## config.mk

```make
export PLATFORM = ihp-sg13g2
export DESIGN_NAME = fgmt_refill_arbiter
export DESIGN_NICKNAME = d
export VERILOG_FILES = /design/src/rtl/fgmt_refill_arbiter_pkg.sv /design/src/rtl/fgmt_refill_arbiter_rr_arbiter.sv /design/src/rtl/fgmt_refill_arbiter.sv
export SDC_FILE = /design/constraint.sdc
export NUM_CORES = 1
export LEC_CHECK = 0
export BUFFER_PORTS_ARGS = -buffer_cell sg13g2_buf_2
export CAP_MARGIN = 20
export CORE_MARGIN = 17
export CORE_UTILIZATION = 55
export CTS_CLUSTER_SIZE = 6
export DETAILED_ROUTE_END_ITERATION = 10
export HOLD_SLACK_MARGIN = 0.06
export PLACE_DENSITY = 0.83
export SLEW_MARGIN = 20
export SYNTH_ARGS = -nofsm -noshare
export SYNTH_HDL_FRONTEND = slang
export SYNTH_HIERARCHICAL = 1
export SYNTH_SLANG_ARGS = --single-unit
```

## constraint.sdc

```tcl
create_clock -name clock -period 6.05 [get_ports clock]
set_clock_uncertainty 0.15 [all_clocks]
set_input_delay 1.21 -clock clock [delete_from_list [all_inputs] [get_ports clock]]
set_output_delay 1.21 -clock clock [all_outputs]
set_load 0.03 [all_outputs]
```

## src/rtl/fgmt_refill_arbiter_pkg.sv

```systemverilog
// Shared types and constants for the L1I refill arbiter.
// Provides the word/line data types, thread-id width, line geometry, FSM and
// request-class enumerations, and a line-alignment helper.
package fgmt_refill_arbiter_pkg;

   localparam int WIDTH      = 32;
   localparam int TID_bits   = 2;
   localparam int block_size = 16;
   localparam int LINE_BYTES = 16;

   localparam logic SET   = 1'b1;
   localparam logic CLEAR = 1'b0;

   typedef logic [WIDTH-1:0]        word;
   typedef logic [8*block_size-1:0] line;

   typedef enum logic { IDLE, ISSUE } arb_state_t;
   typedef enum logic [1:0] { BR, REFILL, SPEC } req_class_t;

   function automatic word line_align(input word a);
      return a & ~word'(LINE_BYTES - 1);
   endfunction

endpackage

```

## src/rtl/fgmt_refill_arbiter_rr_arbiter.sv

```systemverilog
// rr_arbiter: N-wide round-robin picker.
// Ports:
//   req   - request vector, one bit per thread
//   ptr   - index of the highest-priority thread this cycle
//   grant - one-hot grant (all zero when no request)
// N must be a power of two so the index wraps naturally in PTR_W bits.
module rr_arbiter #(
   parameter int N     = 4,
   parameter int PTR_W = 2
) (
   input  logic [N-1:0]     req,
   input  logic [PTR_W-1:0] ptr,
   output logic [N-1:0]     grant
);

   logic [PTR_W-1:0] idx;

   // Walk from the farthest slot back towards ptr so the request closest to
   // ptr is the last one written and therefore wins.
   always_comb begin
      grant = '0;
      idx   = '0;
      for (int i = N - 1; i >= 0; i--) begin
         idx = ptr + PTR_W'(i);
         if (req[idx]) begin
            grant      = '0;
            grant[idx] = 1'b1;
         end
      end
   end

endmodule

```

## src/rtl/fgmt_refill_arbiter.sv

```systemverilog
// fgmt_refill_arbiter: serialises per-thread L1I branch / demand-miss /
// sequential-prefetch requests onto one L2 request channel, tracks one
// outstanding fill per thread and broadcasts fills back to every L1.
// Ports:
//   clock, reset                          - clock, synchronous active-high reset
//   req_refill, req_spec, br_req          - per-thread level requests
//   req_addr                              - per-thread address, thread t at [t*32 +: 32]
//   mem_req_valid/ready/addr/tid          - L2 request channel
//   mem_rsp_valid/tid/line                - L2 fill input (never back-pressured)
//   l2_valid_rsp, l2_tid, l2addr, l2_line - registered fill broadcast
// Build option: FGMT_PREFETCH_EN enables req_spec as the lowest-priority class.
// Build option: FGMT_ASSERT enables the fill-for-non-pending-thread check.
module fgmt_refill_arbiter
   import fgmt_refill_arbiter_pkg::*;
#(
   parameter int THREADS = 4,
   parameter int QDEPTH  = 2
) (
   input  logic                      clock,
   input  logic                      reset,
   input  logic [THREADS-1:0]        req_refill,
   input  logic [THREADS-1:0]        req_spec,
   input  logic [THREADS-1:0]        br_req,
   input  logic [THREADS*WIDTH-1:0]  req_addr,
   output logic                      mem_req_valid,
   input  logic                      mem_req_ready,
   output logic [WIDTH-1:0]          mem_req_addr,
   output logic [TID_bits-1:0]       mem_req_tid,
   input  logic                      mem_rsp_valid,
   input  logic [TID_bits-1:0]       mem_rsp_tid,
   input  logic [8*block_size-1:0]   mem_rsp_line,
   output logic                      l2_valid_rsp,
   output logic [TID_bits-1:0]       l2_tid,
   output logic [WIDTH-1:0]          l2addr,
   output logic [8*block_size-1:0]   l2_line
);

   if (THREADS != (1 << TID_bits)) begin : g_bad_threads
      $error("THREADS must equal 2**TID_bits");
   end
   if (QDEPTH < 1 || QDEPTH > 2) begin : g_bad_qdepth
      $error("QDEPTH must be 1 or 2");
   end

   arb_state_t          state, state_nx;
   req_class_t          win_class;
   logic [THREADS-1:0]  pending, stale, stale_set;
   logic [WIDTH-1:0]    pend_addr [THREADS];
   logic [WIDTH-1:0]    addr_arr  [THREADS];
   logic [TID_bits-1:0] rr_ptr, grant_tid;
   logic [THREADS-1:0]  fill_hot, pend_eff, br_v, rf_v, br_g, rf_g, sp_g, grant;
   logic [WIDTH-1:0]    grant_addr;
   logic                fill_hit, any_grant, grant_en, take, rsp_vld_p0;

   for (genvar g = 0; g < THREADS; g++) begin : g_addr
      assign addr_arr[g] = req_addr[g*WIDTH +: WIDTH];
   end

   // A fill retires its thread before arbitration looks at it, so the same
   // thread can be re-granted in the fill cycle.
   assign fill_hit   = mem_rsp_valid && pending[mem_rsp_tid];
   assign fill_hot   = fill_hit ? (THREADS'(1) << mem_rsp_tid) : '0;
   assign pend_eff   = pending & ~fill_hot;
   assign rsp_vld_p0 = fill_hit && !stale[mem_rsp_tid];

   assign br_v = br_req     & ~pend_eff;
   assign rf_v = req_refill & ~pend_eff;

   rr_arbiter #(.N(THREADS), .PTR_W(TID_bits)) u_rr_br (.req(br_v), .ptr(rr_ptr), .grant(br_g));
   rr_arbiter #(.N(THREADS), .PTR_W(TID_bits)) u_rr_rf (.req(rf_v), .ptr(rr_ptr), .grant(rf_g));

`ifdef FGMT_PREFETCH_EN
   logic [THREADS-1:0] sp_v;
   assign sp_v = req_spec & ~pend_eff;
   rr_arbiter #(.N(THREADS), .PTR_W(TID_bits)) u_rr_sp (.req(sp_v), .ptr(rr_ptr), .grant(sp_g));
`else
   logic unused_req_spec;
   assign unused_req_spec = ^req_spec;
   assign sp_g            = '0;
`endif

   always_comb begin
      win_class = REFILL;
      if (|br_v)
         win_class = BR;
      else if (|rf_v)
         win_class = REFILL;
`ifdef FGMT_PREFETCH_EN
      else if (|sp_v)
         win_class = SPEC;
`endif
      case (win_class)
         BR:      grant = br_g;
         REFILL:  grant = rf_g;
         default: grant = sp_g;
      endcase
   end

   assign any_grant = |grant;

   always_comb begin
      grant_tid = '0;
      for (int t = 0; t < THREADS; t++)
         if (grant[t]) grant_tid = TID_bits'(t);
   end

   always_comb begin
      grant_addr = line_align(addr_arr[grant_tid]);
`ifdef FGMT_PREFETCH_EN
      // Sequential prefetch targets the next line; wraps at the top of memory.
      if (win_class == SPEC)
         grant_addr = grant_addr + word'(LINE_BYTES);
`endif
   end

   // A branch to a different line while a fill is outstanding makes that fill useless.
   always_comb begin
      stale_set = '0;
      for (int t = 0; t < THREADS; t++)
         stale_set[t] = pend_eff[t] && br_req[t] && (line_align(addr_arr[t]) != pend_addr[t]);
   end

   always_comb begin
      state_nx      = state;
      mem_req_valid = CLEAR;
      grant_en      = CLEAR;
      case (state)
         IDLE: begin
            grant_en = SET;
            if (any_grant) state_nx = ISSUE;
         end
         ISSUE: begin
            mem_req_valid = SET;
            if (mem_req_ready) state_nx = IDLE;
         end
         default: state_nx = IDLE;
      endcase
   end

   assign take = grant_en && any_grant;

   always_ff @(posedge clock) begin
      if (reset) state <= IDLE;
      else       state <= state_nx;
   end

   // Request stage: per-thread bookkeeping and the held L2 request.
   always_ff @(posedge clock) begin
      if (reset) begin
         pending      <= '0;
         stale        <= '0;
         rr_ptr       <= '0;
         mem_req_addr <= '0;
         mem_req_tid  <= '0;
      end else begin
         pending <= pend_eff | (take ? grant : '0);
         stale   <= (stale & ~fill_hot & ~(take ? grant : '0)) | stale_set;
         if (take) begin
            mem_req_addr <= grant_addr;
            mem_req_tid  <= grant_tid;
            rr_ptr       <= grant_tid + TID_bits'(1);
         end
      end
   end

   always_ff @(posedge clock) begin
      if (take) pend_addr[grant_tid] <= grant_addr;
   end

   // Response stage: one-cycle registered broadcast of non-stale fills.
   always_ff @(posedge clock) begin
      if (reset) begin
         l2_valid_rsp <= 1'b0;
         l2_tid       <= '0;
         l2addr       <= '0;
         l2_line      <= '0;
      end else begin
         l2_valid_rsp <= rsp_vld_p0;
         if (rsp_vld_p0) begin
            l2_tid  <= mem_rsp_tid;
            l2addr  <= pend_addr[mem_rsp_tid];
            l2_line <= mem_rsp_line;
         end
      end
   end

`ifdef FGMT_ASSERT
   a_fill_pending: assert property (@(posedge clock) disable iff (reset)
      mem_rsp_valid |-> pending[mem_rsp_tid])
      else $warning("fill for non-pending thread %0d dropped", mem_rsp_tid);
`endif

endmodule

```

==> flow_summary.html, run 1 <==
<table>
<tr><th>Metric</th><th>Value</th></tr>
<tr><th colspan="2">Run status</th></tr>
<tr><td>Result of the run</td><td>finished clean</td></tr>
<tr><th colspan="2">Logic synthesis</th></tr>
<tr><td>Biggest area contributors in the synthesized netlist</td><td>dfrbpq_1 49%, nand2_1 8.7%, a21oi_1 6.8%</td></tr>
<tr><td>Number of warnings reported in the yosys synthesis log</td><td>61</td></tr>
<tr><td>Library cell occupying the most area in the post-synthesis netlist</td><td>dfrbpq_1</td></tr>
<tr><td>Post-synth top flop</td><td>dfrbpq_1</td></tr>
<tr><td>Post-synthesis cell area</td><td>31110 sq um</td></tr>
<tr><td>Synth Instances</td><td>~1800</td></tr>
<tr><td>Count of state elements after synthesis</td><td>312</td></tr>
<tr><td>Seq/Total Area, Yosys</td><td>49.13%</td></tr>
<tr><td>Synth cell types</td><td>33</td></tr>
<tr><td>Yosys top cell area share</td><td>roughly half</td></tr>
<tr><td>Average size of a mapped cell</td><td>about 17 sq um</td></tr>
<tr><th colspan="2">Power and ir drop</th></tr>
<tr><td>Leakage</td><td>~1300 nW</td></tr>
<tr><td>Pwr/cell area</td><td>~210 nW/um^2</td></tr>
<tr><td>Worst IR Drop VDD</td><td>3800 uV</td></tr>
<tr><th colspan="2">Setup path</th></tr>
<tr><td>Worst R2R Path Depth</td><td>15</td></tr>
<tr><td>Critical path peak fanout</td><td>8</td></tr>
<tr><td>Type of the setup path with the least slack</td><td>in -&gt; reg</td></tr>
<tr><td>Data required time of the critical path</td><td>between 6000 and 7000 ps</td></tr>
<tr><td>Signal arrival time at the worst endpoint</td><td>slightly below 4000 ps</td></tr>
<tr><td>Critical path launch point type</td><td>input pin</td></tr>
<tr><td>Worst Setup End Kind</td><td>flop</td></tr>
<tr><th colspan="2">STA</th></tr>
<tr><td>Number of max-fanout violations in the final report</td><td>0</td></tr>
<tr><td>Final-report max-slew violation count</td><td>0</td></tr>
<tr><td>Normalized max-slew margin</td><td>around 74%</td></tr>
<tr><td>Maximum achievable frequency</td><td>0.2559 GHz</td></tr>
<tr><td>Final total negative setup slack</td><td>0 ps</td></tr>
<tr><td>Setup violators final</td><td>0</td></tr>
<tr><td>Final hold violation count</td><td>0</td></tr>
<tr><td>Time the final worst path needs with I/O delays and setup</td><td>3908 ps</td></tr>
<tr><td>RSZ-0062 raised after global routing</td><td>false</td></tr>
<tr><td>Minimum setup slack in the final design</td><td>between 2000 and 2500 ps</td></tr>
<tr><td>Actual slew at the worst max-slew pin</td><td>roughly 650 ps</td></tr>
<tr><td>Share of the clock period used by the worst path</td><td>64.59%</td></tr>
<tr><th colspan="2">Placed design</th></tr>
<tr><td>Worst-case setup slack after placement</td><td>roughly 1900 ps</td></tr>
<tr><td>Final weighted congestion of routability-driven global placement</td><td>between 0.5 and 0.6</td></tr>
<tr><td>Count of port buffers added during placement</td><td>approximately 440</td></tr>
<tr><td>Placed wire-length estimate</td><td>68860 um</td></tr>
<tr><th colspan="2">Clocking</th></tr>
<tr><td>Number of gates resized after CTS</td><td>0</td></tr>
<tr><td>Num Clock Sinks</td><td>312</td></tr>
<tr><td>Level count of the clock H-tree</td><td>3</td></tr>
<tr><td>Clock transition at the registers of the reported paths</td><td>~20 ps</td></tr>
<tr><td>Root buffer cell</td><td>buf_8</td></tr>
<tr><td>Clock latency of the later-clocked register in the worst-skew pair</td><td>about 330 ps</td></tr>
<tr><td>Clock tree from TritonCTS</td><td>built</td></tr>
<tr><td>Postcts setup bufs</td><td>0</td></tr>
<tr><td>Number of buffers created by CTS</td><td>approximately 60</td></tr>
<tr><td>Count of hold-fix buffers inserted at cts</td><td>0</td></tr>
<tr><td>Maximum root-to-sink buffer count</td><td>3</td></tr>
<tr><th colspan="2">Floorplan</th></tr>
<tr><td>Row Count</td><td>62</td></tr>
<tr><td>Die height</td><td>271.8 um</td></tr>
<tr><td>Tap cells</td><td>0</td></tr>
<tr><td>Starting density of the core</td><td>between 50 and 60%</td></tr>
<tr><td>Total core area</td><td>between 50000 and 60000 sq um</td></tr>
<tr><td>Horizontal extent of the die</td><td>approximately 270 um</td></tr>
<tr><td>Count of boundary I/O pins</td><td>between 400 and 500</td></tr>
<tr><td>Die Footprint</td><td>73890 sq um</td></tr>
<tr><th colspan="2">Drt</th></tr>
<tr><td>Detailed-routed wire length on Metal3</td><td>38280 um</td></tr>
<tr><td>Vias after detailed routing</td><td>15810</td></tr>
<tr><td>Drt initial violations</td><td>approximately 1100</td></tr>
<tr><td>Metal4 routed wirelength</td><td>5265 um</td></tr>
<tr><td>Post-detailed-route DRC marker count</td><td>0</td></tr>
<tr><td>Routed Metal2 length</td><td>roughly 40000 um</td></tr>
<tr><td>Post-detailed-route count of antenna-violating nets</td><td>0</td></tr>
<tr><td>Average detailed-routed wire length per instance</td><td>around 31 um</td></tr>
<tr><td>Average via count per standard cell</td><td>~5.9</td></tr>
<tr><td>Number of detailed-routing iterations run before antenna repair</td><td>5</td></tr>
<tr><td>Wire length after detailed routing</td><td>83280 um</td></tr>
<tr><th colspan="2">Global routing</th></tr>
<tr><td>Total overflow reported by the global router</td><td>0</td></tr>
<tr><td>Total track usage</td><td>between 10% and 20%</td></tr>
<tr><td>Via count of the first global-routing pass</td><td>15870</td></tr>
<tr><td>Maximum number of pins on one net before global-route repair</td><td>9</td></tr>
<tr><td>Number of antenna violations at the first check in global routing</td><td>0</td></tr>
<tr><td>Wire length of the first global-routing pass</td><td>between 100000 and 150000 um</td></tr>
<tr><th colspan="2">Finish</th></tr>
<tr><td>Area overhead of the layout relative to synthesis</td><td>28.86%</td></tr>
<tr><td>Number of filler cells placed in the layout</td><td>~2400</td></tr>
<tr><td>Area taken by multi-input logic gates</td><td>14230 sq um</td></tr>
<tr><td>Share of post-route cells with drive strength above 1</td><td>19.49%</td></tr>
<tr><td>Antenna Diode Count</td><td>0</td></tr>
<tr><td># nets final</td><td>between 2000 and 3000</td></tr>
<tr><td>Register area</td><td>approximately 15000 sq um</td></tr>
<tr><th colspan="2">Min path</th></tr>
<tr><td>Min-Delay Path Depth</td><td>2</td></tr>
<tr><td>Class of the worst hold path</td><td>reg -&gt; reg</td></tr>
<tr><th colspan="2">Flow run</th></tr>
<tr><td>Max_cap viols</td><td>0</td></tr>
</table>
## state kept, by name (all words and copies together) (netlist names)
| register | count |
|---|---|
| l2addr | 28 |
| pend_addr | 112 |
| l2_valid_rsp | 1 |
| stale | 4 |
| mem_req_tid | 2 |
| state | 1 |
| pending | 4 |
| mem_req_addr | 28 |
| l2_line | 128 |
| rr_ptr | 2 |
| l2_tid | 2 |
## worst paths after layout
kind         slack, ps                startpoint                    endpoint
max reg2reg       3230     pending[0]$_SDFF_PP0_  pend_addr[0][15]$_DFFE_PP_
min                150  l2_line[39]$_SDFFE_PP0P_    l2_line[39]$_SDFFE_PP0P_
min reg2reg        150  l2_line[39]$_SDFFE_PP0P_    l2_line[39]$_SDFFE_PP0P_
max               2140            mem_rsp_tid[1]  pend_addr[0][15]$_DFFE_PP_
## power by group
group          internal, mW  switching, mW  total [mW]
combinational         0.990           1.34        2.33
clock                  1.44          0.676        2.12
sequential             3.50          0.303        3.81
## worst max-delay path, stage by stage
cell and delay (ps):
buf_2 80, buf_1 320, nand3b_1 210, a21oi_2 140
nor2_1 120, o21ai_1 80, nor2_1 250, a21oi_1 200
buf_1 200, buf_1 150, buf_1 130, buf_1 150
buf_1 150, nand2_1 60, nor2_1 40, a221oi_1 160
nand2_1 170, mux2_1 140
## cell usage in the layout, fill, tap and decap left out
cell      instances
nor3_1            4
nor4_1           16
dfrbpq_1        312
a21oi_2           5
a21o_1           33
and2_1           62
mux2_1           95
inv_1            21
tielo             8
buf_2           443
nand3_1          66
o21ai_1          13
nand2b_1         43
nand3b_1         34
a21oi_1         232
xnor2_1          64
or2_1            31
nor4_2            1
buf_16           56
xor2_1           48
nor2_1           71
mux4_1           28
nand2_2           9
a221oi_1         31
buf_1           188
and3_1            2
nor2b_1          28
buf_8             9
nand2_1         374
tiehi           312
nand2b_2          1
nand4_1          49
## cells in the mapped netlist, types with 43 or more instances
library cell and count:
nand2_1 374, dfrbpq_1 312, a21oi_1 232, buf_1 104, mux2_1 95, nor2_1 71, nand3_1 66, xnor2_1 64
and2_1 62, nand4_1 49, xor2_1 48, nand2b_1 43
## routing by layer
metal	vias to the layer above	track usage [%]	part of all wire, %
Metal2	7292	33.05	47
Metal5	-	0.09385	0.26
Metal1	7902	-	-
Metal4	10	1.502	6.3
Metal3	606	23.17	46
## final cells by class
| class | count | area share, % |
|---|---|---|
| clock buffers | 65 | 6.866 |
| inverters | 21 | 0.2851 |
| multi-input cells | 1340 | 35.50 |
| flip-flops and latches | 312 | 38.13 |
| tie cells | 320 | 5.793 |
| repair buffers | 631 | 13.43 |
## kinds of logic after synthesis
kind of cell,Yosys count,synth area share (%)
xor+xnor,112,5.226
flops,312,49.13
simple gates,791,21.38
mux,123,8.970
other cells,2,0.04666
compound gates,314,10.17
buf+inv,180,5.074
## per-stage QoR
| step | total power, mW | cells | utilization (%) | hold WS, ps | cell area, sq um |
|---|---|---|---|---|---|
| 5_1_grt | 8.550 | 2689 | 72.14 | 156.6 | 40090 |
| 6_report | 8.253 | 2689 | 72.14 | 146.0 | 40090 |
| 3_3_place_gp | 6.009 | 2624 | 67.19 | 134.4 | 37340 |
| 2_1_floorplan | 5.333 | 2152 | - | 123.1 | 33420 |
| 4_1_cts | 8.218 | 2689 | 72.14 | 146.3 | 40090 |
| 3_5_place_dp | 6.094 | 2624 | 67.19 | 139.2 | 37340 |
No activity file was read; power rests on OpenSTA's default activity.
==> run 2: changes to the inputs <==
--- a/config.mk
+++ b/config.mk
@@ -8,11 +8,11 @@
 export BUFFER_PORTS_ARGS = -buffer_cell sg13g2_buf_2
 export CAP_MARGIN = 20
 export CORE_MARGIN = 17
-export CORE_UTILIZATION = 55
+export CORE_UTILIZATION = 49
 export CTS_CLUSTER_SIZE = 6
 export DETAILED_ROUTE_END_ITERATION = 10
 export HOLD_SLACK_MARGIN = 0.06
-export PLACE_DENSITY = 0.83
+export PLACE_DENSITY = 0.78
 export SLEW_MARGIN = 20
 export SYNTH_ARGS = -nofsm -noshare
 export SYNTH_HDL_FRONTEND = slang
==> constraint.sdc (replaced) <==
create_clock -name clock -period 3.2 [get_ports clock]
set_clock_uncertainty 0.15 [all_clocks]
set_input_delay 0.64 -clock clock [delete_from_list [all_inputs] [get_ports clock]]
set_output_delay 0.64 -clock clock [all_outputs]
set_load 0.03 [all_outputs]
==> run 2 against run 1 <==
Total power rose by 91%. Flip-flop and latch count did not move. Design area rose by 0.78%. Utilization fell by 7.8 points. First-iteration DRC count rose by 5.2%. Worst setup slack got worse by 1800 ps. Final cell count rose by 1.0%. Critical path depth fell by 5. Largest cell class unchanged.
==> flow_summary.html, run 2 (synthesized netlist as in run 1, its figures left out) <==
<table>
<tr><th>Metric</th><th>Value</th></tr>
<tr><th colspan="2">Finish</th></tr>
<tr><td>Highest-count cells in the layout ignoring fill and taps</td><td>461 x buf_2, 374 x nand2_1, 312 x dfrbpq_1, 312 x tiehi, 232 x a21oi_1</td></tr>
<tr><td>Area taken by multi-input logic gates</td><td>14230 sq um (unchanged)</td></tr>
<tr><td>Register area</td><td>15280 sq um (unchanged)</td></tr>
<tr><td>Register containing the most flip-flops in the final layout</td><td>l2_line</td></tr>
<tr><td># nets final</td><td>2988 (+0.91%)</td></tr>
<tr><td>Largest registers in the final layout</td><td>l2_line: 128 flops, pend_addr: 112 flops</td></tr>
<tr><td>Area overhead of the layout relative to synthesis</td><td>29.87%</td></tr>
<tr><td>Most common cell after layout, fill and taps aside</td><td>buf_2</td></tr>
<tr><td>Share of post-route cells with drive strength above 1</td><td>20.25% (+0.76 points)</td></tr>
<tr><td>Flip-flop count of the largest register after layout</td><td>128 (unchanged)</td></tr>
<tr><td>Number of filler cells placed in the layout</td><td>3066 (+26%)</td></tr>
<tr><td>Antenna Diode Count</td><td>0 (unchanged)</td></tr>
<tr><th colspan="2">Floorplan</th></tr>
<tr><td>Horizontal extent of the die</td><td>286.0 um (+5.2%)</td></tr>
<tr><td>Die Footprint</td><td>81780 sq um (+11%)</td></tr>
<tr><td>Total core area</td><td>62750 sq um (+13%)</td></tr>
<tr><td>Die height</td><td>286.0 um (+5.2%)</td></tr>
<tr><td>Count of boundary I/O pins</td><td>472 (unchanged)</td></tr>
<tr><td>Tap cells</td><td>0 (unchanged)</td></tr>
<tr><td>Starting density of the core</td><td>49.58% (-6.4 points)</td></tr>
<tr><td>Row Count</td><td>66 (+6.5%)</td></tr>
<tr><th colspan="2">Clocking</th></tr>
<tr><td>Level count of the clock H-tree</td><td>3 (unchanged)</td></tr>
<tr><td>Clock tree from TritonCTS</td><td>built</td></tr>
<tr><td>Number of gates resized after CTS</td><td>0 (unchanged)</td></tr>
<tr><td>Number of buffers created by CTS</td><td>61 (unchanged)</td></tr>
<tr><td>Root buffer cell</td><td>buf_8</td></tr>
<tr><td>Clock latency of the later-clocked register in the worst-skew pair</td><td>340 ps (about the same)</td></tr>
<tr><td>Maximum root-to-sink buffer count</td><td>3 (unchanged)</td></tr>
<tr><td>Postcts setup bufs</td><td>0 (unchanged)</td></tr>
<tr><td>Num Clock Sinks</td><td>312 (unchanged)</td></tr>
<tr><td>Clock transition at the registers of the reported paths</td><td>30 ps (about the same)</td></tr>
<tr><td>Count of hold-fix buffers inserted at cts</td><td>0 (unchanged)</td></tr>
<tr><th colspan="2">Global routing</th></tr>
<tr><td>Maximum number of pins on one net before global-route repair</td><td>9 (unchanged)</td></tr>
<tr><td>Total track usage</td><td>12.86% (-1.3 points)</td></tr>
<tr><td>Total overflow reported by the global router</td><td>0 (unchanged)</td></tr>
<tr><td>Via count of the first global-routing pass</td><td>15690 (-1.2%)</td></tr>
<tr><td>Wire length of the first global-routing pass</td><td>120200 um (about the same)</td></tr>
<tr><td>Number of antenna violations at the first check in global routing</td><td>0 (unchanged)</td></tr>
<tr><th colspan="2">Drt</th></tr>
<tr><td>Average detailed-routed wire length per instance</td><td>30.87 um (-0.32%)</td></tr>
<tr><td>Post-detailed-route DRC marker count</td><td>0 (unchanged)</td></tr>
<tr><td>Average via count per standard cell</td><td>5.868 (-0.19%)</td></tr>
<tr><td>Number of detailed-routing iterations run before antenna repair</td><td>5 (unchanged)</td></tr>
<tr><td>Post-detailed-route count of antenna-violating nets</td><td>0 (unchanged)</td></tr>
<tr><td>Drt initial violations</td><td>1183 (+5.2%)</td></tr>
<tr><td>Vias after detailed routing</td><td>15940 (+0.81%)</td></tr>
<tr><td>Wire length after detailed routing</td><td>83840 um (+0.68%)</td></tr>
<tr><th colspan="2">Setup path</th></tr>
<tr><td>Critical path peak fanout</td><td>8 (unchanged)</td></tr>
<tr><td>Worst reg2reg startpoint</td><td>pending[0]$_SDFF_PP0_</td></tr>
<tr><td>Type of the setup path with the least slack</td><td>in -&gt; reg</td></tr>
<tr><td>Crit Reg-Reg Endpoint</td><td>mem_req_addr[5]$_SDFFE_PP0P_</td></tr>
<tr><td>Worst R2R Path Depth</td><td>13 (-2)</td></tr>
<tr><td>Signal arrival time at the worst endpoint</td><td>2890 ps (-1070 ps)</td></tr>
<tr><td>Setup crit end</td><td>mem_req_addr[9]$_SDFFE_PP0P_</td></tr>
<tr><td>Critical path launch point type</td><td>input pin</td></tr>
<tr><td>Reg-to-reg setup timing slack</td><td>640 ps (-2590 ps)</td></tr>
<tr><td>Data required time of the critical path</td><td>3260 ps (-2840 ps)</td></tr>
<tr><td>Critical Path Start</td><td>mem_rsp_tid[0]</td></tr>
<tr><td>Worst Setup End Kind</td><td>flop</td></tr>
<tr><th colspan="2">Power and ir drop</th></tr>
<tr><td>Pwr/cell area</td><td>389.9 nW/um^2 (+89%)</td></tr>
<tr><td>Worst IR Drop VDD</td><td>7600 uV (+100%)</td></tr>
<tr><td>Final Power</td><td>15.75 mW (+91%)</td></tr>
<tr><td>Leakage</td><td>1670 nW (+33%)</td></tr>
<tr><th colspan="2">STA</th></tr>
<tr><td>Time the final worst path needs with I/O delays and setup</td><td>roughly 2800 ps</td></tr>
<tr><td>Actual slew at the worst max-slew pin</td><td>440.2 ps (-207.4 ps)</td></tr>
<tr><td>Maximum achievable frequency</td><td>~0.35 GHz</td></tr>
<tr><td>Final-report max-slew violation count</td><td>0 (unchanged)</td></tr>
<tr><td>Share of the clock period used by the worst path</td><td>between 80 and 90%</td></tr>
<tr><td>RSZ-0062 raised after global routing</td><td>false</td></tr>
<tr><td>Number of max-fanout violations in the final report</td><td>0 (unchanged)</td></tr>
<tr><td>Normalized max-slew margin</td><td>82.44% (+8.3 points)</td></tr>
<tr><td>Final total negative setup slack</td><td>0 ps (unchanged)</td></tr>
<tr><td>Setup violators final</td><td>0 (unchanged)</td></tr>
<tr><td>Final hold violation count</td><td>0 (unchanged)</td></tr>
<tr><th colspan="2">Placed design</th></tr>
<tr><td>Count of port buffers added during placement</td><td>443 (unchanged)</td></tr>
<tr><td>Final weighted congestion of routability-driven global placement</td><td>0.5412 (-2.2%)</td></tr>
<tr><td>Placed wire-length estimate</td><td>69220 um (+0.52%)</td></tr>
<tr><th colspan="2">Min path</th></tr>
<tr><td>Class of the worst hold path</td><td>reg -&gt; reg</td></tr>
<tr><th colspan="2">Run status</th></tr>
<tr><td>Result of the run</td><td>finished clean</td></tr>
<tr><th colspan="2">Flow run</th></tr>
<tr><td>Max_cap viols</td><td>0 (unchanged)</td></tr>
</table>
==> run 2: changes by cell type in the layout (fill, tap and decap cells not counted) <==
cell / before / now
buf_2: 443 / 461
buf_4: 0 / 5
buf_8: 9 / 12
buf_1: 188 / 189
==> run 2: cell type report <==
| cell class | instances | area share [%] |
|---|---|---|
| repair buffers | 658 | 14.10 |
| inverters | 21 | 0.2829 |
| multi-input cells | 1340 | 35.23 |
| clock buffers | 65 | 6.812 |
| tie cells | 320 | 5.748 |
| flip-flops and latches | 312 | 37.83 |
==> run 2: metal layers <==
metal | global-route usage [%] | up-vias | wire, um
Metal1 | - | 7955 | -
Metal2 | 30.58 | 7382 | 40350
Metal3 | 21.06 | 594 | 38870
Metal4 | 0.7602 | 7 | 4604
Metal5 | 0 | - | 18
==> run 2: critical path, cell delays in order <==
cell,delay [ps]
buf_2,110
buf_1,110
o21ai_1,110
and2_1,170
a21o_1,140
a221oi_1,300
a21oi_1,390
buf_2,200
buf_1,110
and2_1,90
a221oi_1,240
nand2_1,140
a21o_1,140
==> run 2: how the worst min path moves through the flow <==
stage | slack [ps] | start | cells past startpoint | endpoint
finish | 140 | l2addr[11]$_SDFFE_PP0P_ | 2 | l2addr[11]$_SDFFE_PP0P_
global placement | 130 | l2_line[108]$_SDFFE_PP0P_ | 2 | l2_line[108]$_SDFFE_PP0P_
CTS | 150 | l2_line[90]$_SDFFE_PP0P_ | 2 | l2_line[90]$_SDFFE_PP0P_
floorplan | 120 | stale[2]$_SDFF_PP0_ | 2 | stale[2]$_SDFF_PP0_
detailed placement | 140 | l2_line[90]$_SDFFE_PP0P_ | 2 | l2_line[90]$_SDFFE_PP0P_
global route | 160 | l2_line[75]$_SDFFE_PP0P_ | 2 | l2_line[75]$_SDFFE_PP0P_
==> run 2: metrics by stage <==
step | hold WS (ps) | instances | area (sq um) | utilization, % | worst slack [ps]
2_1_floorplan | 123.1 | 2152 | 33420 | - | 656.6
3_3_place_gp | 133.5 | 2651 | 37650 | 60.00 | 212.9
3_5_place_dp | 138.8 | 2651 | 37650 | 60.00 | 117.2
4_1_cts | 145.7 | 2716 | 40400 | 64.39 | 466.5
5_1_grt | 160.1 | 2716 | 40400 | 64.39 | 295.6
6_report | 142.1 | 2716 | 40400 | 64.39 | 375.5
==> run 2: report_power, final <==
group          internal (mW)  switching (mW)
sequential              6.62           0.576
clock                   2.72            1.29
combinational           1.97            2.56
total                   11.3            4.43
==> run 3: changes to the inputs <==
--- a/config.mk
+++ b/config.mk
@@ -9,12 +9,10 @@
 export CAP_MARGIN = 20
 export CORE_MARGIN = 17
 export CORE_UTILIZATION = 49
-export CTS_CLUSTER_SIZE = 6
 export DETAILED_ROUTE_END_ITERATION = 10
 export HOLD_SLACK_MARGIN = 0.06
-export PLACE_DENSITY = 0.78
+export PLACE_DENSITY = 0.79
 export SLEW_MARGIN = 20
 export SYNTH_ARGS = -nofsm -noshare
 export SYNTH_HDL_FRONTEND = slang
-export SYNTH_HIERARCHICAL = 1
 export SYNTH_SLANG_ARGS = --single-unit
==> run 3 against run 2 <==
Critical path depth is the same. Non-clock buffer count shrank 34. Via count shrank 9.0%. Largest cell class unchanged. Hold slack gained 1.7 ps.
==> flow_summary.html, run 3 <==
<table>
<tr><th>Metric</th><th>Value</th></tr>
<tr><th colspan="2">Logic synthesis</th></tr>
<tr><td>Synth cell types</td><td>42 (+27%)</td></tr>
<tr><td>Post-synth top flop</td><td>dfrbpq_1</td></tr>
<tr><td>Post-synthesis cell area</td><td>29050 sq um (-6.6%)</td></tr>
<tr><td>Synth Instances</td><td>1653 (-9.9%)</td></tr>
<tr><td>Xor and xnor area share after synthesis</td><td>5.596% (+0.37 points)</td></tr>
<tr><td>Yosys top cell area share</td><td>52.61% (+3.5 points)</td></tr>
<tr><td>Seq/Total Area, Yosys</td><td>52.61% (+3.5 points)</td></tr>
<tr><td>Most used standard cells in the synthesized netlist</td><td>381 x nand2_1, 312 x dfrbpq_1, 253 x a21oi_1, 123 x nor2_1, 84 x buf_1</td></tr>
<tr><td>Count of state elements after synthesis</td><td>312 (unchanged)</td></tr>
<tr><td>Complex-gate fraction of the synthesized area</td><td>12.80% (+2.6 points)</td></tr>
<tr><td>Biggest area contributors in the synthesized netlist</td><td>dfrbpq_1 53%, nand2_1 9.5%, a21oi_1 7.9%</td></tr>
<tr><td>Library cell occupying the most area in the post-synthesis netlist</td><td>dfrbpq_1</td></tr>
<tr><td>Most frequent cell after synthesis</td><td>nand2_1</td></tr>
<tr><td>Fraction of synthesized area in multiplexers</td><td>3.735% (-5.2 points)</td></tr>
<tr><td>Dominant combinational cell family by area after synthesis</td><td>simple AND/OR/NAND/NOR gates</td></tr>
<tr><td>Average size of a mapped cell</td><td>17.58 sq um (+3.6%)</td></tr>
<tr><td>Number of warnings reported in the yosys synthesis log</td><td>1 (-98%)</td></tr>
<tr><td>Share of synthesized cell area in and, or, nand and nor gates</td><td>17.71% (-3.7 points)</td></tr>
<tr><th colspan="2">STA</th></tr>
<tr><td>Time the final worst path needs with I/O delays and setup</td><td>2800 ps (-24.53 ps)</td></tr>
<tr><td>Final-report max-slew violation count</td><td>0 (unchanged)</td></tr>
<tr><td>Maximum achievable frequency</td><td>0.3572 GHz (+0.88%)</td></tr>
<tr><td>Final Hold Slack</td><td>143.8 ps (+1.709 ps)</td></tr>
<tr><td>Minimum setup slack in the final design</td><td>400.1 ps (+24.53 ps)</td></tr>
<tr><td>Normalized max-slew margin</td><td>78.28% (-4.2 points)</td></tr>
<tr><td>Final hold violation count</td><td>0 (unchanged)</td></tr>
<tr><td>Number of max-fanout violations in the final report</td><td>0 (unchanged)</td></tr>
<tr><td>Share of the clock period used by the worst path</td><td>87.50% (-0.77 points)</td></tr>
<tr><td>Setup violators final</td><td>0 (unchanged)</td></tr>
<tr><td>RSZ-0062 raised after global routing</td><td>false</td></tr>
<tr><td>Actual slew at the worst max-slew pin</td><td>544.5 ps (+104.3 ps)</td></tr>
<tr><td>Final total negative setup slack</td><td>0 ps (unchanged)</td></tr>
<tr><th colspan="2">Finish</th></tr>
<tr><td>Most common cell after layout, fill and taps aside</td><td>buf_2</td></tr>
<tr><td># nets final</td><td>2749 (-8.0%)</td></tr>
<tr><td>Post-route non-filler standard cell count</td><td>2474 (-8.9%)</td></tr>
<tr><td>Share of post-route cells with drive strength above 1</td><td>22.55% (+2.3 points)</td></tr>
<tr><td>Register containing the most flip-flops in the final layout</td><td>l2_line</td></tr>
<tr><td>Area overhead of the layout relative to synthesis</td><td>26.38%</td></tr>
<tr><td>Antenna Diode Count</td><td>0 (unchanged)</td></tr>
<tr><td>Largest registers in the final layout</td><td>l2_line: 128 flops, pend_addr: 112 flops</td></tr>
<tr><td>Highest-count cells in the layout ignoring fill and taps</td><td>459 x buf_2, 381 x nand2_1, 312 x dfrbpq_1, 312 x tiehi, 253 x a21oi_1</td></tr>
<tr><td>Flip-flop count of the largest register after layout</td><td>128 (unchanged)</td></tr>
<tr><th colspan="2">Clocking</th></tr>
<tr><td>Number of buffers created by CTS</td><td>48 (-21%)</td></tr>
<tr><td>Clock transition at the registers of the reported paths</td><td>30 ps (about the same)</td></tr>
<tr><td>Root buffer cell</td><td>buf_8</td></tr>
<tr><td>Level count of the clock H-tree</td><td>3 (unchanged)</td></tr>
<tr><td>Postcts setup bufs</td><td>0 (unchanged)</td></tr>
<tr><td>Clock latency of the later-clocked register in the worst-skew pair</td><td>310 ps (-30 ps)</td></tr>
<tr><td>Number of gates resized after CTS</td><td>0 (unchanged)</td></tr>
<tr><td>Count of hold-fix buffers inserted at cts</td><td>0 (unchanged)</td></tr>
<tr><td>Maximum root-to-sink buffer count</td><td>3 (unchanged)</td></tr>
<tr><td>Num Clock Sinks</td><td>312 (unchanged)</td></tr>
<tr><td>Clock tree from TritonCTS</td><td>built</td></tr>
<tr><th colspan="2">Drt</th></tr>
<tr><td>Average via count per standard cell</td><td>5.861 (-0.12%)</td></tr>
<tr><td>Drt initial violations</td><td>1149 (-2.9%)</td></tr>
<tr><td>Metal4 routed wirelength</td><td>4074 um (-12%)</td></tr>
<tr><td>Average detailed-routed wire length per instance</td><td>31.25 um (+1.2%)</td></tr>
<tr><td>Detailed-routed wire length on Metal3</td><td>34420 um (-11%)</td></tr>
<tr><td>Vias after detailed routing</td><td>14500 (-9.0%)</td></tr>
<tr><td>Post-detailed-route count of antenna-violating nets</td><td>0 (unchanged)</td></tr>
<tr><td>Routed Metal2 length</td><td>38750 um (-4.0%)</td></tr>
<tr><td>Wire length after detailed routing</td><td>77310 um (-7.8%)</td></tr>
<tr><td>Number of detailed-routing iterations run before antenna repair</td><td>5 (unchanged)</td></tr>
<tr><td>Post-detailed-route DRC marker count</td><td>0 (unchanged)</td></tr>
<tr><td>Highest signal layer in the routed design</td><td>Metal5</td></tr>
<tr><th colspan="2">Floorplan</th></tr>
<tr><td>Count of boundary I/O pins</td><td>472 (unchanged)</td></tr>
<tr><td>Tap cells</td><td>0 (unchanged)</td></tr>
<tr><td>Starting density of the core</td><td>50.23% (+0.65 points)</td></tr>
<tr><td>Die height</td><td>277.5 um (-3.0%)</td></tr>
<tr><td>Row Count</td><td>63 (-4.5%)</td></tr>
<tr><td>Horizontal extent of the die</td><td>277.5 um (-3.0%)</td></tr>
<tr><td>Die Footprint</td><td>77000 sq um (-5.8%)</td></tr>
<tr><td>Total core area</td><td>57840 sq um (-7.8%)</td></tr>
<tr><th colspan="2">Global routing</th></tr>
<tr><td>Maximum number of pins on one net before global-route repair</td><td>9 (unchanged)</td></tr>
<tr><td>Number of antenna violations at the first check in global routing</td><td>0 (unchanged)</td></tr>
<tr><td>Total track usage</td><td>12.71% (-0.15 points)</td></tr>
<tr><td>Via count of the first global-routing pass</td><td>14330 (-8.6%)</td></tr>
<tr><td>Wire length of the first global-routing pass</td><td>111200 um (-7.4%)</td></tr>
<tr><td>Total overflow reported by the global router</td><td>0 (unchanged)</td></tr>
<tr><th colspan="2">Setup path</th></tr>
<tr><td>Delay of the slowest cell on the worst path</td><td>280 ps (-110 ps)</td></tr>
<tr><td>Critical path peak fanout</td><td>8 (unchanged)</td></tr>
<tr><td>Type of the setup path with the least slack</td><td>in -&gt; reg</td></tr>
<tr><td>Buffer and inverter count on the worst path</td><td>5 (+1)</td></tr>
<tr><td>Signal arrival time at the worst endpoint</td><td>2820 ps (-70 ps)</td></tr>
<tr><td>Cell type group with the largest total delay on the critical path</td><td>buffers and inverters</td></tr>
<tr><td>Data required time of the critical path</td><td>3220 ps (-40 ps)</td></tr>
<tr><td>Critical path launch point type</td><td>input pin</td></tr>
<tr><td>Critical-path top delay cell</td><td>buf_1</td></tr>
<tr><td>Worst Setup End Kind</td><td>flop</td></tr>
<tr><td>Worst path most repeated cell</td><td>buf_1</td></tr>
<tr><td>Worst path cell trace</td><td>buf_2 &gt; buf_1 &gt; nand3b_1 &gt; a21o_1 &gt; nand4_1 &gt; nor4_2 &gt; nor4_2 &gt; buf_1 &gt; buf_2 &gt; buf_1 &gt; nand3_1 &gt; and3_2 &gt; a221oi_1</td></tr>
<tr><th colspan="2">Placed design</th></tr>
<tr><td>Worst-case setup slack after placement</td><td>151.5 ps (+34.28 ps)</td></tr>
<tr><td>Placed wire-length estimate</td><td>64160 um (-7.3%)</td></tr>
<tr><td>Final weighted congestion of routability-driven global placement</td><td>0.5386 (-0.48%)</td></tr>
<tr><td>Placed Instances</td><td>2425 (-8.5%)</td></tr>
<tr><td>Count of port buffers added during placement</td><td>443 (unchanged)</td></tr>
<tr><th colspan="2">Power and ir drop</th></tr>
<tr><td>Worst IR Drop VDD</td><td>10230 uV (+35%)</td></tr>
<tr><td>Leakage</td><td>1550 nW (-7.2%)</td></tr>
<tr><td>Final Power</td><td>14.35 mW (-8.9%)</td></tr>
<tr><td>Pwr/cell area</td><td>390.8 nW/um^2 (+0.25%)</td></tr>
<tr><th colspan="2">Min path</th></tr>
<tr><td>Class of the worst hold path</td><td>reg -&gt; reg</td></tr>
<tr><th colspan="2">Run status</th></tr>
<tr><td>Result of the run</td><td>finished clean</td></tr>
<tr><th colspan="2">Flow run</th></tr>
<tr><td>Max_cap viols</td><td>0 (unchanged)</td></tr>
</table>
==> run 3: layer usage <==
metal   GRT usage, %  vias to the layer above
Metal1             -                     7225
Metal2         31.37                     6697
Metal3         20.16                      572
Metal4        0.4751                        6
Metal5             0                        -
==> run 3: per-stage QoR <==
step	cell area (sq um)	util (%)
4_1_cts	36720	63.48
5_1_grt	36720	63.48
3_3_place_gp	34690	59.98
2_1_floorplan	31360	-
3_5_place_dp	34690	59.98
6_report	36720	63.48
==> run 3: layout make-up <==
cell class                      count  area, sq um
Fill cell                        2902        21120
Timing Repair Buffer              624         5431
Clock buffer                       49         2027
Multi-Input combinational cell   1155        11570
Sequential cell                   312        15280
Tie cell                          320         2322
Inverter                           14        78.02
==> run 3: logic make-up after synthesis <==
kind of cell	Yosys count
simple gates	640
compound gates	374
flops	312
buf+inv	184
xor+xnor	112
mux	29
other cells	2
==> run 3: power by group <==
part           switching (mW)  internal [mW]  total, mW
Combinational            2.41           1.49       3.91
Sequential              0.573           6.70       7.28
Clock                    1.15           2.02       3.17
==> run 3: worst paths after layout <==
check | startpoint | end | slack [ps] | cells past startpoint
worst max-delay path | mem_rsp_tid[0] | mem_req_addr[31]$_SDFFE_PP0P_ | 400 | 13
worst min-delay path | l2_line[48]$_SDFFE_PP0P_ | l2_line[48]$_SDFFE_PP0P_ | 140 | 2
worst max register to register | pending[0]$_SDFF_PP0_ | mem_req_addr[10]$_SDFFE_PP0P_ | 720 | 10
worst min register to register | l2_line[48]$_SDFFE_PP0P_ | l2_line[48]$_SDFFE_PP0P_ | 140 | 2
==> run 3: worst register-to-register path: stages (launching register included) <==
cell      delay (ps)
dfrbpq_1         230
inv_1             70
a22oi_1          300
nand4_1          320
nor4_2           240
or2_1            200
buf_1            250
buf_1            170
a22oi_1           80
and3_1           150
a221oi_1         170
